<file path="src/rtl/hlpte_pkg.sv">
// Shared types, constants and lookup helpers for the HLPTE inverse transform/quant decoder.
package hlpte_pkg;

    localparam int HLPTE_LVL_W = 16;
    localparam int HLPTE_ACC_W = 24;
    localparam int HLPTE_OUT_W = 16;

    typedef enum logic [2:0] {
        ST_IDLE,
        ST_LOAD,
        ST_ROW,
        ST_COL,
        ST_OUT
    } state_t;

    typedef enum logic [1:0] {
        CLS_A,
        CLS_B,
        CLS_C
    } pos_cls_t;

    // Raster index: row parity is idx[2], column parity is idx[0].
    function automatic pos_cls_t cls(input logic [3:0] idx);
        if (!idx[2] && !idx[0]) return CLS_A;
        if (idx[2] && idx[0]) return CLS_B;
        return CLS_C;
    endfunction

    function automatic logic [2:0] qp_div6(input logic [4:0] q);
        if (q >= 5'd30) return 3'd5;
        if (q >= 5'd24) return 3'd4;
        if (q >= 5'd18) return 3'd3;
        if (q >= 5'd12) return 3'd2;
        if (q >= 5'd6) return 3'd1;
        return 3'd0;
    endfunction

    function automatic logic [2:0] qp_mod6(input logic [4:0] q);
        return 3'(q - 5'(6 * qp_div6(q)));
    endfunction

    function automatic logic [4:0] vscale(input logic [2:0] m, input pos_cls_t c);
        logic [4:0] v;
        v = 5'd0;
        case (c)
            CLS_A: case (m)
                3'd0: v = 5'd10; 3'd1: v = 5'd11; 3'd2: v = 5'd13;
                3'd3: v = 5'd14; 3'd4: v = 5'd16; default: v = 5'd18;
            endcase
            CLS_B: case (m)
                3'd0: v = 5'd16; 3'd1: v = 5'd18; 3'd2: v = 5'd20;
                3'd3: v = 5'd23; 3'd4: v = 5'd25; default: v = 5'd29;
            endcase
            default: case (m)
                3'd0: v = 5'd13; 3'd1: v = 5'd14; 3'd2: v = 5'd16;
                3'd3: v = 5'd18; 3'd4: v = 5'd20; default: v = 5'd23;
            endcase
        endcase
        return v;
    endfunction

endpackage

</file>
<file path="src/rtl/hlpte_itq_butterfly4.sv">
// Combinational 4-point inverse integer transform; shared by the row and column passes.
module hlpte_itq_butterfly4
    import hlpte_pkg::*;
#(
    parameter int ACC_W = HLPTE_ACC_W
) (
    input  logic signed [ACC_W-1:0] d_i [4],
    output logic signed [ACC_W-1:0] f_o [4]
);

    logic signed [ACC_W-1:0] e0, e1, e2, e3;

    always_comb begin
        e0 = d_i[0] + d_i[2];
        e1 = d_i[0] - d_i[2];
        e2 = (d_i[1] >>> 1) - d_i[3];
        e3 = d_i[1] + (d_i[3] >>> 1);
        f_o[0] = e0 + e3;
        f_o[1] = e1 + e2;
        f_o[2] = e1 - e2;
        f_o[3] = e0 - e3;
    end

endmodule

</file>
<file path="src/rtl/hlpte_itq_decoder.sv">
// 4x4 dequant + inverse transform: loads 16 levels, runs row/column passes in place,
// then streams 16 rounded, saturated residuals.
module hlpte_itq_decoder
    import hlpte_pkg::*;
#(
    parameter int LVL_W = HLPTE_LVL_W,
    parameter int ACC_W = HLPTE_ACC_W,
    parameter int OUT_W = HLPTE_OUT_W
) (
    input  logic                    clk,
    input  logic                    rst,
    input  logic                    in_valid,
    output logic                    in_ready,
    input  logic signed [LVL_W-1:0] coeff,
    input  logic [4:0]              qp,
    output logic                    out_valid,
    output logic signed [OUT_W-1:0] out_value
);

    localparam logic signed [ACC_W-1:0] SAT_MAX = ACC_W'((1 <<< (OUT_W - 1)) - 1);
    localparam logic signed [ACC_W-1:0] SAT_MIN = ACC_W'(-(1 <<< (OUT_W - 1)));
    localparam logic signed [ACC_W-1:0] RND     = ACC_W'(32);

    state_t                  state_q, state_d;
    logic [3:0]              cnt_q, cnt_d;
    logic [1:0]              pass_q, pass_d;
    logic [4:0]              qp_q, qp_d;
    logic                    accept;

    logic signed [ACC_W-1:0] buf_q [16];
    logic signed [ACC_W-1:0] bf_in [4];
    logic signed [ACC_W-1:0] bf_out [4];

    logic [4:0]              qp_sel;
    logic signed [ACC_W-1:0] coeff_ext, scale_ext, dq;
    logic signed [ACC_W-1:0] rnd, shr;
    logic signed [OUT_W-1:0] sat_val;

    logic                    out_valid_q;
    logic signed [OUT_W-1:0] out_value_q;

    assign in_ready  = (state_q == ST_IDLE) || (state_q == ST_LOAD);
    assign accept    = in_valid && in_ready;
    assign out_valid = out_valid_q;
    assign out_value = out_value_q;

    always_comb begin
        state_d = state_q;
        cnt_d   = cnt_q;
        pass_d  = pass_q;
        qp_d    = qp_q;
        case (state_q)
            ST_IDLE: begin
                if (accept) begin
                    qp_d    = qp;
                    cnt_d   = 4'd1;
                    state_d = ST_LOAD;
                end
            end
            ST_LOAD: begin
                if (accept) begin
                    cnt_d = cnt_q + 4'd1;
                    if (cnt_q == 4'd15) begin
                        pass_d  = 2'd0;
                        state_d = ST_ROW;
                    end
                end
            end
            ST_ROW: begin
                pass_d = pass_q + 2'd1;
                if (pass_q == 2'd3) state_d = ST_COL;
            end
            ST_COL: begin
                pass_d = pass_q + 2'd1;
                if (pass_q == 2'd3) begin
                    cnt_d   = 4'd0;
                    state_d = ST_OUT;
                end
            end
            ST_OUT: begin
                cnt_d = cnt_q + 4'd1;
                if (cnt_q == 4'd15) state_d = ST_IDLE;
            end
            default: begin
                cnt_d   = 4'd0;
                pass_d  = 2'd0;
                state_d = ST_IDLE;
            end
        endcase
    end

    always_ff @(posedge clk or posedge rst) begin
        if (rst) begin
            state_q <= ST_IDLE;
            cnt_q   <= 4'd0;
            pass_q  <= 2'd0;
            qp_q    <= 5'd0;
        end else begin
            state_q <= state_d;
            cnt_q   <= cnt_d;
            pass_q  <= pass_d;
            qp_q    <= qp_d;
        end
    end

    // The first beat of a block dequantizes with the live qp, later beats with the latched one.
    always_comb begin
        qp_sel    = (state_q == ST_IDLE) ? qp : qp_q;
        coeff_ext = {{(ACC_W - LVL_W){coeff[LVL_W-1]}}, coeff};
        scale_ext = $signed({{(ACC_W - 5){1'b0}}, vscale(qp_mod6(qp_sel), cls(cnt_q))});
        dq        = (coeff_ext * scale_ext) <<< qp_div6(qp_sel);
    end

    always_comb begin
        for (int k = 0; k < 4; k++) begin
            if (state_q == ST_COL) bf_in[k] = buf_q[{2'(k), pass_q}];
            else                   bf_in[k] = buf_q[{pass_q, 2'(k)}];
        end
    end

    hlpte_itq_butterfly4 #(.ACC_W(ACC_W)) u_bfly (
        .d_i (bf_in),
        .f_o (bf_out)
    );

    always_ff @(posedge clk) begin
        if (accept) begin
            buf_q[cnt_q] <= dq;
        end else if (state_q == ST_ROW) begin
            for (int k = 0; k < 4; k++) buf_q[{pass_q, 2'(k)}] <= bf_out[k];
        end else if (state_q == ST_COL) begin
            for (int k = 0; k < 4; k++) buf_q[{2'(k), pass_q}] <= bf_out[k];
        end
    end

    always_comb begin
        rnd = buf_q[cnt_q] + RND;
        shr = rnd >>> 6;
        if (shr > SAT_MAX)      sat_val = SAT_MAX[OUT_W-1:0];
        else if (shr < SAT_MIN) sat_val = SAT_MIN[OUT_W-1:0];
        else                    sat_val = shr[OUT_W-1:0];
    end

    always_ff @(posedge clk or posedge rst) begin
        if (rst) begin
            out_valid_q <= 1'b0;
            out_value_q <= '0;
        end else begin
            out_valid_q <= (state_q == ST_OUT);
            if (state_q == ST_OUT) out_value_q <= sat_val;
        end
    end

endmodule

</file>
<file path="config.mk">
export PLATFORM = asap7
export DESIGN_NAME = hlpte_itq_decoder
export DESIGN_NICKNAME = d
export VERILOG_FILES = /design/src/rtl/hlpte_pkg.sv /design/src/rtl/hlpte_itq_butterfly4.sv /design/src/rtl/hlpte_itq_decoder.sv
export SDC_FILE = /design/constraint.sdc
export NUM_CORES = 2
export LEC_CHECK = 0
export ABC_AREA = 1
export BUFFER_PORTS_ARGS = -buffer_cell BUFx4_ASAP7_75t_R
export CAP_MARGIN = 20
export CELL_PAD_IN_SITES_DETAIL_PLACEMENT = 0
export CELL_PAD_IN_SITES_GLOBAL_PLACEMENT = 2
export CORE_ASPECT_RATIO = 0.6
export CORE_UTILIZATION = 42
export CORNER = WC
export DETAILED_ROUTE_END_ITERATION = 10
export GPL_ROUTABILITY_DRIVEN = 0
export GPL_TIMING_DRIVEN = 1
export PLACE_DENSITY = 0.86
export SYNTH_ARGS = -nofsm -noshare
export SYNTH_HDL_FRONTEND = slang
export SYNTH_HIERARCHICAL = 1
export SYNTH_MINIMUM_KEEP_SIZE = 0
export SYNTH_SLANG_ARGS = --single-unit
export TNS_END_PERCENT = 30
</file>
<file path="constraint.sdc">
# times in ps, capacitances in fF
create_clock -name clk -period 2230 [get_ports clk]
set_input_delay 446 -clock clk [delete_from_list [all_inputs] [get_ports clk]]
set_output_delay 446 -clock clk [all_outputs]
set_load 1 [all_outputs]
</file>
<file path="asap7_excerpts/config.mk">
# Excerpt of asap7/config.mk
# A value set with ?= is a default, which the design's own settings replace.
export DONT_USE_CELLS          = *x1p*_ASAP7* *xp*_ASAP7*
export DONT_USE_CELLS          += SDF* ICG*
export IO_PLACER_H             ?= M4
export IO_PLACER_V             ?= M5
export MIN_ROUTING_LAYER       ?= M2
export MIN_CLK_ROUTING_LAYER   ?= M4
export MAX_ROUTING_LAYER       ?= M7
</file>
<file path="asap7_excerpts/tech.lef">
# Excerpt of asap7/lef/asap7_tech_1x_201209.lef
LAYER M1
  TYPE ROUTING ;
  DIRECTION VERTICAL ;
  PITCH 0.036 ;
  WIDTH 0.018 ;
END M1
LAYER M2
  TYPE ROUTING ;
  DIRECTION HORIZONTAL ;
  WIDTH 0.018 ;
  PITCH 0.045 0.036 ;
END M2
LAYER M3
  TYPE ROUTING ;
  DIRECTION VERTICAL ;
  PITCH 0.036 ;
  WIDTH 0.018 ;
END M3
LAYER M4
  TYPE ROUTING ;
  DIRECTION HORIZONTAL ;
  PITCH 0.048 ;
  WIDTH 0.024 ;
END M4
LAYER M5
  TYPE ROUTING ;
  DIRECTION VERTICAL ;
  PITCH 0.048 ;
  WIDTH 0.024 ;
END M5
LAYER M6
  TYPE ROUTING ;
  DIRECTION HORIZONTAL ;
  PITCH 0.064 ;
  WIDTH 0.032 ;
END M6
LAYER M7
  TYPE ROUTING ;
  DIRECTION VERTICAL ;
  PITCH 0.064 ;
  WIDTH 0.032 ;
  TYPE ROUTING ;
  DIRECTION VERTICAL ;
END M7
# Excerpt of asap7/lef/asap7sc7p5t_28_R_1x_220121a.lef
SITE asap7sc7p5t
  CLASS CORE ;
  SIZE 0.054 BY 0.270 ;
END asap7sc7p5t
</file>
<file path="asap7_excerpts/setRC.tcl">
# Excerpt of asap7/setRC.tcl
# kohm/um and fF/um, for estimates until the routed wires are extracted.
set_layer_rc -layer M2 -resistance 4.62311E-02 -capacitance 1.84542E-01
set_layer_rc -layer M3 -resistance 3.63251E-02 -capacitance 1.53955E-01
set_layer_rc -layer M4 -resistance 2.03083E-02 -capacitance 1.89434E-01
set_layer_rc -layer M5 -resistance 1.93005E-02 -capacitance 1.71593E-01
set_layer_rc -layer M6 -resistance 1.18619E-02 -capacitance 1.76146E-01
set_layer_rc -layer M7 -resistance 1.25311E-02 -capacitance 1.47030E-01
set_wire_rc -signal -resistance 3.23151E-02 -capacitance 1.73323E-01
set_wire_rc -clock -resistance 5.13971E-02 -capacitance 1.44549E-01
</file>
<file path="asap7_excerpts/cells.lib">
/* Parts of the Liberty data used for synthesis and timing (excerpt, values as in the source). It
   holds, for a selection of cell families, the type with the most instances after synthesis. Some
   cells of the worst setup path after layout are included. Some of that path's arcs have their
   delay table, in full. All files have the units and conditions of the first. Everything else is
   left out. */
/* asap7/lib/NLDM/asap7sc7p5t_AO_RVT_SS_nldm_211120.lib.gz */
library (asap7sc7p5t_AO_RVT_SS_nldm_211120) {
  delay_model : table_lookup;
  capacitive_load_unit (1,ff);
  leakage_power_unit : "1pW";
  time_unit : "1ps";
  voltage_unit : "1V";
  nom_temperature : 100;
  nom_voltage : 0.63;
  operating_conditions (PVT_0P63V_100C) {
    process : 1;
    temperature : 100;
    voltage : 0.63;
  }
  lu_table_template (delay_template_7x7_x1) {
    variable_1 : input_net_transition;
    variable_2 : total_output_net_capacitance;
  }
  cell (AO21x1_ASAP7_75t_R) {
    area : 0.08748;
    leakage_power () {
      value : 1595.57;
    }
    pin (Y) {
      direction : output;
      function : "(A1 * A2) + (B)";
    }
    pin (A1) {
      direction : input;
      capacitance : 0.514506;
    }
    pin (A2) {
      direction : input;
      capacitance : 0.528252;
    }
    pin (B) {
      direction : input;
      capacitance : 0.529141;
    }
  }
  cell (AOI21x1_ASAP7_75t_R) {
    area : 0.11664;
    pin (Y) {
      direction : output;
      function : "(!A1 * !B) + (!A2 * !B)";
      timing () {
        related_pin : "A1";
        timing_sense : negative_unate;
        timing_type : combinational;
        cell_rise (delay_template_7x7_x1) {
          index_1 ("5, 10, 20, 40, 80, 160, 320");
          index_2 ("0.36, 0.72, 1.44, 2.88, 5.76, 11.52, 23.04");
          values ( \
            "12.0445, 14.5027, 19.2358, 28.4941, 46.7844, 83.2488, 156.093", \
            "13.2334, 15.7095, 20.5111, 29.8034, 48.1686, 84.6802, 157.545", \
            "15.4834, 18.0804, 22.9073, 32.2839, 50.7573, 87.3244, 160.186", \
            "18.338, 21.5428, 27.2015, 37.0366, 55.6323, 92.2663, 165.26", \
            "22.2582, 26.2221, 33.3225, 45.2268, 65.6688, 102.351, 175.213", \
            "27.0795, 32.3916, 41.392, 56.5063, 81.243, 122.279, 195.439", \
            "33.5849, 40.2557, 51.9397, 71.538, 102.862, 152.812, 235.795" \
          );
        }
      }
    }
    pin (A1) {
      direction : input;
      capacitance : 1.02945;
    }
    pin (A2) {
      direction : input;
      capacitance : 0.885352;
    }
    pin (B) {
      direction : input;
      capacitance : 1.06635;
    }
  }
}
/* asap7/lib/NLDM/asap7sc7p5t_INVBUF_RVT_SS_nldm_220122.lib.gz */
library (asap7sc7p5t_INVBUF_RVT_SS_nldm_211120) {
  lu_table_template (delay_template_7x7_x1) {
    variable_1 : input_net_transition;
    variable_2 : total_output_net_capacitance;
  }
  cell (INVx1_ASAP7_75t_R) {
    area : 0.04374;
    leakage_power () {
      value : 707.158;
    }
    pin (Y) {
      direction : output;
      function : "!A";
      timing () {
        related_pin : "A";
        timing_sense : negative_unate;
        timing_type : combinational;
        cell_rise (delay_template_7x7_x1) {
          index_1 ("5, 10, 20, 40, 80, 160, 320");
          index_2 ("0.72, 1.44, 2.88, 5.76, 11.52, 23.04, 46.08");
          values ( \
            "9.93603, 14.6233, 23.8787, 42.3144, 79.1168, 152.711, 299.817", \
            "11.7055, 16.4251, 25.6911, 44.1006, 80.8881, 154.471, 301.598", \
            "15.21, 20.0288, 29.3156, 47.7034, 84.4857, 158.116, 305.027", \
            "20.1677, 26.8262, 36.9058, 55.3468, 92.0173, 165.379, 312.396", \
            "26.7299, 36.0015, 49.924, 70.5385, 107.323, 180.453, 327.172", \
            "35.0102, 47.861, 67.3146, 96.2208, 137.845, 211.234, 357.597", \
            "45.5214, 63.2034, 89.6068, 130.32, 188.379, 272.288, 419.513" \
          );
        }
      }
    }
    pin (A) {
      direction : input;
      capacitance : 0.578766;
    }
  }
}
/* asap7/lib/NLDM/asap7sc7p5t_SIMPLE_RVT_SS_nldm_211120.lib.gz */
library (asap7sc7p5t_SIMPLE_RVT_SS_nldm_211120) {
  lu_table_template (delay_template_7x7_x1) {
    variable_1 : input_net_transition;
    variable_2 : total_output_net_capacitance;
  }
  cell (NAND2x1_ASAP7_75t_R) {
    area : 0.08748;
    leakage_power () {
      value : 1019.9;
    }
    pin (Y) {
      direction : output;
      function : "(!A) + (!B)";
    }
    pin (A) {
      direction : input;
      capacitance : 0.924899;
    }
    pin (B) {
      direction : input;
      capacitance : 0.924444;
    }
  }
  cell (NAND2x2_ASAP7_75t_R) {
    area : 0.1458;
    pin (Y) {
      direction : output;
      function : "(!A) + (!B)";
      timing () {
        related_pin : "A";
        timing_sense : negative_unate;
        timing_type : combinational;
        cell_rise (delay_template_7x7_x1) {
          index_1 ("5, 10, 20, 40, 80, 160, 320");
          index_2 ("1.44, 2.88, 5.76, 11.52, 23.04, 46.08, 92.16");
          values ( \
            "14.9788, 19.7408, 29.1277, 47.7103, 84.7072, 158.603, 306.278", \
            "16.5753, 21.4107, 30.8339, 49.3791, 86.3602, 160.253, 307.951", \
            "20.1572, 24.9434, 34.3372, 53.0471, 89.985, 163.855, 311.448", \
            "26.9107, 32.4294, 42.0363, 60.6491, 97.5008, 171.612, 319.225", \
            "36.1558, 43.7543, 56.1302, 75.4847, 112.696, 186.399, 333.479", \
            "49.1824, 59.5327, 76.3554, 102.763, 143.117, 216.346, 364.073", \
            "67.3829, 81.1114, 104.489, 140.432, 195.75, 278.498, 424.51" \
          );
        }
      }
    }
    pin (A) {
      direction : input;
      capacitance : 1.79122;
    }
    pin (B) {
      direction : input;
      capacitance : 1.91095;
    }
  }
  cell (NOR2x1_ASAP7_75t_R) {
    area : 0.08748;
    leakage_power () {
      value : 1352.53;
    }
    pin (Y) {
      direction : output;
      function : "(!A * !B)";
    }
    pin (A) {
      direction : input;
      capacitance : 0.940205;
    }
    pin (B) {
      direction : input;
      capacitance : 0.955654;
    }
  }
}
</file>
* Cells and area after synthesis, for the excerpt's cell types
Instances and area:
- INVx1 | count 946, area of all instances 41.378 um^2
- AO21x1 | count 875, area of all instances 76.545 um^2
- NAND2x1 | count 651, area of all instances 56.949 um^2
- NOR2x1 | count 617, area of all instances 53.975 um^2
- AOI21x1 | count 425, area of all instances 49.572 um^2
- NAND2x2 | count 33, area of all instances 4.811 um^2
- other types (37) | count 3330, area of all instances 464.635 um^2
- all cells | count 6877, area of all instances 747.867 um^2

* Worst setup path after layout, arc by arc
Extracted parasitics: loads include the wires, and delays are computed at the effective capacitance, not at the whole load.
Launch: kind input port to flip-flop, input arrival 446.0 ps
Arcs:
- BUFx4 | timing arc A to Y, edge in and out fall to fall, wire delay to the input 0.0 ps, input transition 0.1 ps, output load 1.82 fF, arc delay 36.1 ps
- INVx1 | timing arc A to Y, edge in and out fall to rise, wire delay to the input 0.1 ps, input transition 17.6 ps, output load 2.23 fF, arc delay 24.2 ps
- OAI21x1 | timing arc A1 to Y, edge in and out rise to fall, wire delay to the input 0.1 ps, input transition 37.1 ps, output load 2.88 fF, arc delay 28.5 ps
- NAND2x2 | timing arc A to Y, edge in and out fall to rise, wire delay to the input 0.3 ps, input transition 48.6 ps, output load 3.39 fF, arc delay 36.6 ps
- NOR2x1 | timing arc B to Y, edge in and out rise to fall, wire delay to the input 0.3 ps, input transition 42.0 ps, output load 2.87 fF, arc delay 34.5 ps
- INVx1 | timing arc A to Y, edge in and out fall to rise, wire delay to the input 0.1 ps, input transition 50.6 ps, output load 1.20 fF, arc delay 26.8 ps
- OAI21x1 | timing arc B to Y, edge in and out rise to fall, wire delay to the input 0.1 ps, input transition 31.3 ps, output load 5.71 fF, arc delay 42.0 ps
- NAND2x1 | timing arc B to Y, edge in and out fall to rise, wire delay to the input 0.9 ps, input transition 63.8 ps, output load 3.43 fF, arc delay 50.7 ps
- AOI21x1 | timing arc A2 to Y, edge in and out rise to fall, wire delay to the input 0.7 ps, input transition 73.4 ps, output load 4.45 fF, arc delay 44.2 ps
- NOR2x1 | timing arc A to Y, edge in and out fall to rise, wire delay to the input 0.5 ps, input transition 62.7 ps, output load 2.28 fF, arc delay 37.6 ps
- OAI21x1 | timing arc A1 to Y, edge in and out rise to fall, wire delay to the input 0.2 ps, input transition 47.8 ps, output load 2.08 fF, arc delay 26.6 ps
- NAND2x1 | timing arc A to Y, edge in and out fall to rise, wire delay to the input 0.1 ps, input transition 40.4 ps, output load 6.32 fF, arc delay 62.8 ps
- [10 not listed]
- AO21x1 | timing arc A1 to Y, edge in and out fall to fall, wire delay to the input 0.4 ps, input transition 27.6 ps, output load 1.78 fF, arc delay 42.6 ps
- AO21x1 | timing arc A1 to Y, edge in and out fall to fall, wire delay to the input 0.2 ps, input transition 26.1 ps, output load 2.65 fF, arc delay 46.8 ps
- AOI21x1 | timing arc A2 to Y, edge in and out fall to rise, wire delay to the input 0.4 ps, input transition 34.9 ps, output load 2.30 fF, arc delay 32.5 ps
- INVx1 | timing arc A to Y, edge in and out rise to fall, wire delay to the input 0.3 ps, input transition 45.7 ps, output load 0.56 fF, arc delay 17.5 ps
- AO21x1 | timing arc A1 to Y, edge in and out fall to fall, wire delay to the input 0.0 ps, input transition 17.3 ps, output load 1.53 fF, arc delay 38.3 ps
- XOR2x2 | timing arc A to Y, edge in and out fall to rise, wire delay to the input 0.1 ps, input transition 23.3 ps, output load 1.46 fF, arc delay 53.5 ps
- AO21x1 | timing arc A1 to Y, edge in and out rise to rise, wire delay to the input 0.2 ps, input transition 20.0 ps, output load 3.67 fF, arc delay 47.7 ps
- NAND2x1 | timing arc B to Y, edge in and out rise to fall, wire delay to the input 0.8 ps, input transition 62.4 ps, output load 0.43 fF, arc delay 17.9 ps
- OA211x2 | timing arc B to Y, edge in and out fall to fall, wire delay to the input 0.0 ps, input transition 25.6 ps, output load 1.24 fF, arc delay 58.7 ps
- AOI21x1 | timing arc A1 to Y, edge in and out fall to rise, wire delay to the input 0.1 ps, input transition 24.4 ps, output load 16.46 fF, arc delay 114.9 ps
- NAND2x1 | timing arc B to Y, edge in and out rise to fall, wire delay to the input 5.8 ps, input transition 257.2 ps, output load 4.23 fF, arc delay 75.4 ps
- OAI21x1 | timing arc A2 to Y, edge in and out fall to rise, wire delay to the input 0.3 ps, input transition 99.3 ps, output load 0.57 fF, arc delay 28.8 ps
At the end point: arrival 2047.3 ps, required time 2322.6 ps, path slack 275.3 ps

==> metrics.txt <==
# TYPE chip_impl_metric gauge
chip_impl_metric{name="final_hold_viol_count",unit=""} 0
chip_impl_metric{name="detail_route.vias_per_cell",unit=""} 9.61
chip_impl_metric{name="grt_usage",unit="%"} 17.0
chip_impl_info{name="crit_type",value="input pin to flop"} 1
chip_impl_metric{name="ys.warnings.count",unit=""} 33
chip_impl_metric{name="design_area",unit="um^2"} 746
chip_impl_metric{name="synth-adder-area-share",unit="%"} 2.32
chip_impl_metric{name="ys_ff_latch",unit=""} 415
chip_impl_metric{name="post-dp-hpwl",unit="um"} 21700
chip_impl_metric{name="drive_above_1_share",unit="%"} 21.0
chip_impl_metric{name="floorplan.initialDensity",unit="%"} 42.4
chip_impl_metric{name="portBuffers",unit=""} 41
chip_impl_metric{name="worst-slew-pin-transition",unit="ps"} 292
chip_impl_metric{name="relSlewSlack",unit="%"} 8.80
chip_impl_metric{name="critical_path.max_stage_delay",unit="ps"} 124
chip_impl_metric{name="clock_tree.htree_level_count",unit=""} 1
chip_impl_metric{name="area_share_of_xor_xnor_cells_in_the_synthesized_design",unit="%"} 7.62
chip_impl_metric{name="detailedRoute.firstPassIterationCount",unit=""} 6
chip_impl_metric{name="yosys.area_share.simple",unit="%"} 22.2
chip_impl_metric{name="pre_cts_ws",unit="ps"} 177
chip_impl_metric{name="synthDominantCellAreaShare",unit="%"} 15.0
chip_impl_metric{name="die_w",unit="um"} 56.5
chip_impl_metric{name="setup_tns",unit="ps"} 0
chip_impl_metric{name="setup-violations-final",unit=""} 0
chip_impl_info{name="cts_root_buf",value="BUFx16f_ASAP7_75t_R"} 1
chip_impl_metric{name="yosysSeqAreaShare",unit="%"} 16.5
chip_impl_metric{name="fin_nets",unit=""} 6643
chip_impl_metric{name="post-route-drc-count",unit=""} 0
chip_impl_info{name="synth_comb_area_leader",value="compound AO/OA/AOI/OAI gates"} 1
chip_impl_metric{name="postSynthAreaPerCell",unit="um^2"} 0.109
chip_impl_info{name="synth.top_cells.by_area",value="DFFHQNx1_ASAP7_75t_R (15%), AO21x1_ASAP7_75t_R (10%), OAI21x1_ASAP7_75t_R (8.3%)"} 1
chip_impl_info{name="critPathSlowestCell",value="FAx1_ASAP7_75t_R"} 1
chip_impl_metric{name="worst-endpoint-arrival",unit="ps"} 2047
chip_impl_metric{name="path_clk_slew",unit="ps"} 24
chip_impl_info{name="critPathLaunchType",value="input pin"} 1
chip_impl_metric{name="fmax",unit="MHz"} 512
chip_impl_metric{name="post_cts_hold_buffer_count",unit=""} 0
chip_impl_metric{name="vias",unit=""} 66700
chip_impl_metric{name="postCtsResizedCells",unit=""} 0
chip_impl_metric{name="fin_worst_skew",unit="ps"} 16.8
chip_impl_metric{name="syn-cell-area",unit="um^2"} 748
chip_impl_metric{name="timing.final.crit_share",unit="%"} 87.7
chip_impl_metric{name="worst_ep_required_time",unit="ps"} 2323
chip_impl_info{name="crit_path_end_kind",value="flop"} 1
chip_impl_metric{name="finalMaxSlewViolations",unit=""} 0
chip_impl_metric{name="vias_in_the_first_global_route",unit=""} 52700
chip_impl_metric{name="area.growth.synth_to_final",unit="%"} -0.183
chip_impl_metric{name="maximum_number_of_pins_on_one_net_before_global_route_repair",unit=""} 71
chip_impl_metric{name="finalCriticalPeriod",unit="ps"} 1955
chip_impl_metric{name="totalWireLength",unit="um"} 29000
chip_impl_metric{name="nFillCells",unit=""} 9085
chip_impl_info{name="yosys.area.top_type",value="DFFHQNx1_ASAP7_75t_R"} 1
chip_impl_metric{name="cp_max_fo",unit=""} 13
chip_impl_info{name="final_common_cell",value="INVx1_ASAP7_75t_R"} 1
chip_impl_metric{name="drtAntennaViolNets",unit=""} 0
chip_impl_info{name="outcome",value="finished clean"} 1
chip_impl_info{name="tritoncts",value="done"} 1
chip_impl_metric{name="coreArea",unit="mm^2"} 0.00176
chip_impl_metric{name="wire_length_of_the_first_global_routing_pass",unit="um"} 38900
chip_impl_metric{name="clock_latency_of_the_later_clocked_register_in_the_worst_skew_pair",unit="ps"} 130
chip_impl_metric{name="die_area",unit="mm^2"} 0.00196
chip_impl_metric{name="clock_sinks",unit=""} 415
chip_impl_metric{name="top_level_ports",unit=""} 42
chip_impl_metric{name="yosys.cell_types.count",unit=""} 43
chip_impl_metric{name="placedInstanceArea",unit="um^2"} 734
chip_impl_metric{name="reg2reg_setup_slack",unit="ps"} 317
chip_impl_info{name="rsz0062_at_grt",value="no"} 1
chip_impl_metric{name="max-clock-path-buffers",unit=""} 3
chip_impl_metric{name="wl_per_cell",unit="um"} 4.19
chip_impl_metric{name="complex_gate_fraction_of_the_synthesized_area",unit="%"} 40.1
chip_impl_info{name="worst_hold_path_type",value="flop to flop"} 1
chip_impl_metric{name="dr_iter_0_viols",unit=""} 1600
chip_impl_metric{name="grt.overflow.total",unit=""} 0
chip_impl_metric{name="die_height",unit="um"} 34.7
chip_impl_metric{name="antenna_cells",unit=""} 0
chip_impl_info{name="final_cell_mix",value="INVx1_ASAP7_75t_R (919), AO21x1_ASAP7_75t_R (872), NAND2x1_ASAP7_75t_R (651)"} 1
chip_impl_metric{name="final_core_util",unit="%"} 42.3
chip_impl_metric{name="numCtsBuffers",unit=""} 23
chip_impl_metric{name="floorplan.rows",unit=""} 120
chip_impl_metric{name="timing.final.ws_setup",unit="ps"} 275
chip_impl_metric{name="max_cap_viol_count",unit=""} 0
chip_impl_metric{name="syn-instance-count",unit=""} 6877
chip_impl_metric{name="cts_setup_buffers",unit=""} 0
-- cells in the mapped netlist (all sizes together) --
master / n
NAND3: 56
FA: 58
BUF: 536
NOR2: 634
OA22: 41
AND3: 135
INV: 969
AOI211: 8
AO22: 24
AO221: 163
OAI22: 100
OA211: 254
OA31: 1
NOR3: 27
AO32: 50
XOR2: 276
OA21: 171
AND2: 187
AO21: 876
DFFASRHQN: 31
NAND2: 684
OR2: 21
OR3: 47
TIEHI: 1
MAJ: 42
XNOR2: 79
OAI21: 535
DFFHQN: 384
AOI221: 11
AOI21: 425
AOI22: 50
AND4: 1
-- registers in the layout, summed over array words and instances, names as in the netlist --
register	flops
buf_q	384
cnt_q	4
out_valid	1
out_value	16
pass_q	2
qp_q	5
state_q	3
-- worst max-delay path, delay by kind of cell --
family | cells | cell delay, ps
compound gates | 13 | 589
xor+xnor | 2 | 115
fa+ha+maj | 3 | 248
buf+inv | 7 | 239
simple gates | 9 | 395
-- worst paths after layout --
check	startpoint	endpoint	depth (start not counted)
min in group asynchronous	rst	out_value[2]	2
worst min-delay path	buf_q[4][10]	buf_q[4][10]	1
worst max-delay path	qp[3]	buf_q[1][19]	34
worst min register to register	buf_q[4][10]	buf_q[4][10]	1
worst max register to register	state_q[0]	buf_q[1][19]	34
max in group asynchronous	rst	pass_q[1]	2
-- cell type report --
type,count,area [um^2],area share [%]
Multi-Input combinational cell,4956,540,72.4
Inverter,969,43.4,5.82
Tie cell,31,1.36,0.182
Tap cell,362,10.6,1.41
Clock inverter,5,0.437,0.0586
Clock buffer,35,11.3,1.52
Sequential cell,415,124,16.6
Timing Repair Buffer,165,15.3,2.05
-- cells by family (layout without fill, tap and decap cells) --
kind of cell	Yosys count	in the layout
buffers and inverters	1505	1174
adder cells (fa/ha/maj)	100	100
flip-flops	415	415
other	1	31
XOR/XNOR	355	355
AND/OR/NAND/NOR	1792	1792
AO/OA/AOI/OAI	2709	2709
-- layer usage --
layer,share of wire [%],track usage (%),routed length (um)
M4,23,13.1,6700
M6,0.52,0.602,152
M5,2.0,1.86,567
M7,0.024,0.0399,7
M3,38,26.7,10900
M2,37,42.3,10700
-- through the flow --
step | std cells | hold slack [ps]
after floorplan | 6907 | 74.4
after global routing | 6938 | 79.7
final | 6938 | 76.8
after detailed placement | 6896 | 77.1
after CTS | 6936 | 77.3
after global placement | 6896 | 76.7
Power is left out: the tool's default activity adds up to more than one toggle a clock period on the data nets, which glitch-free logic cannot reach.
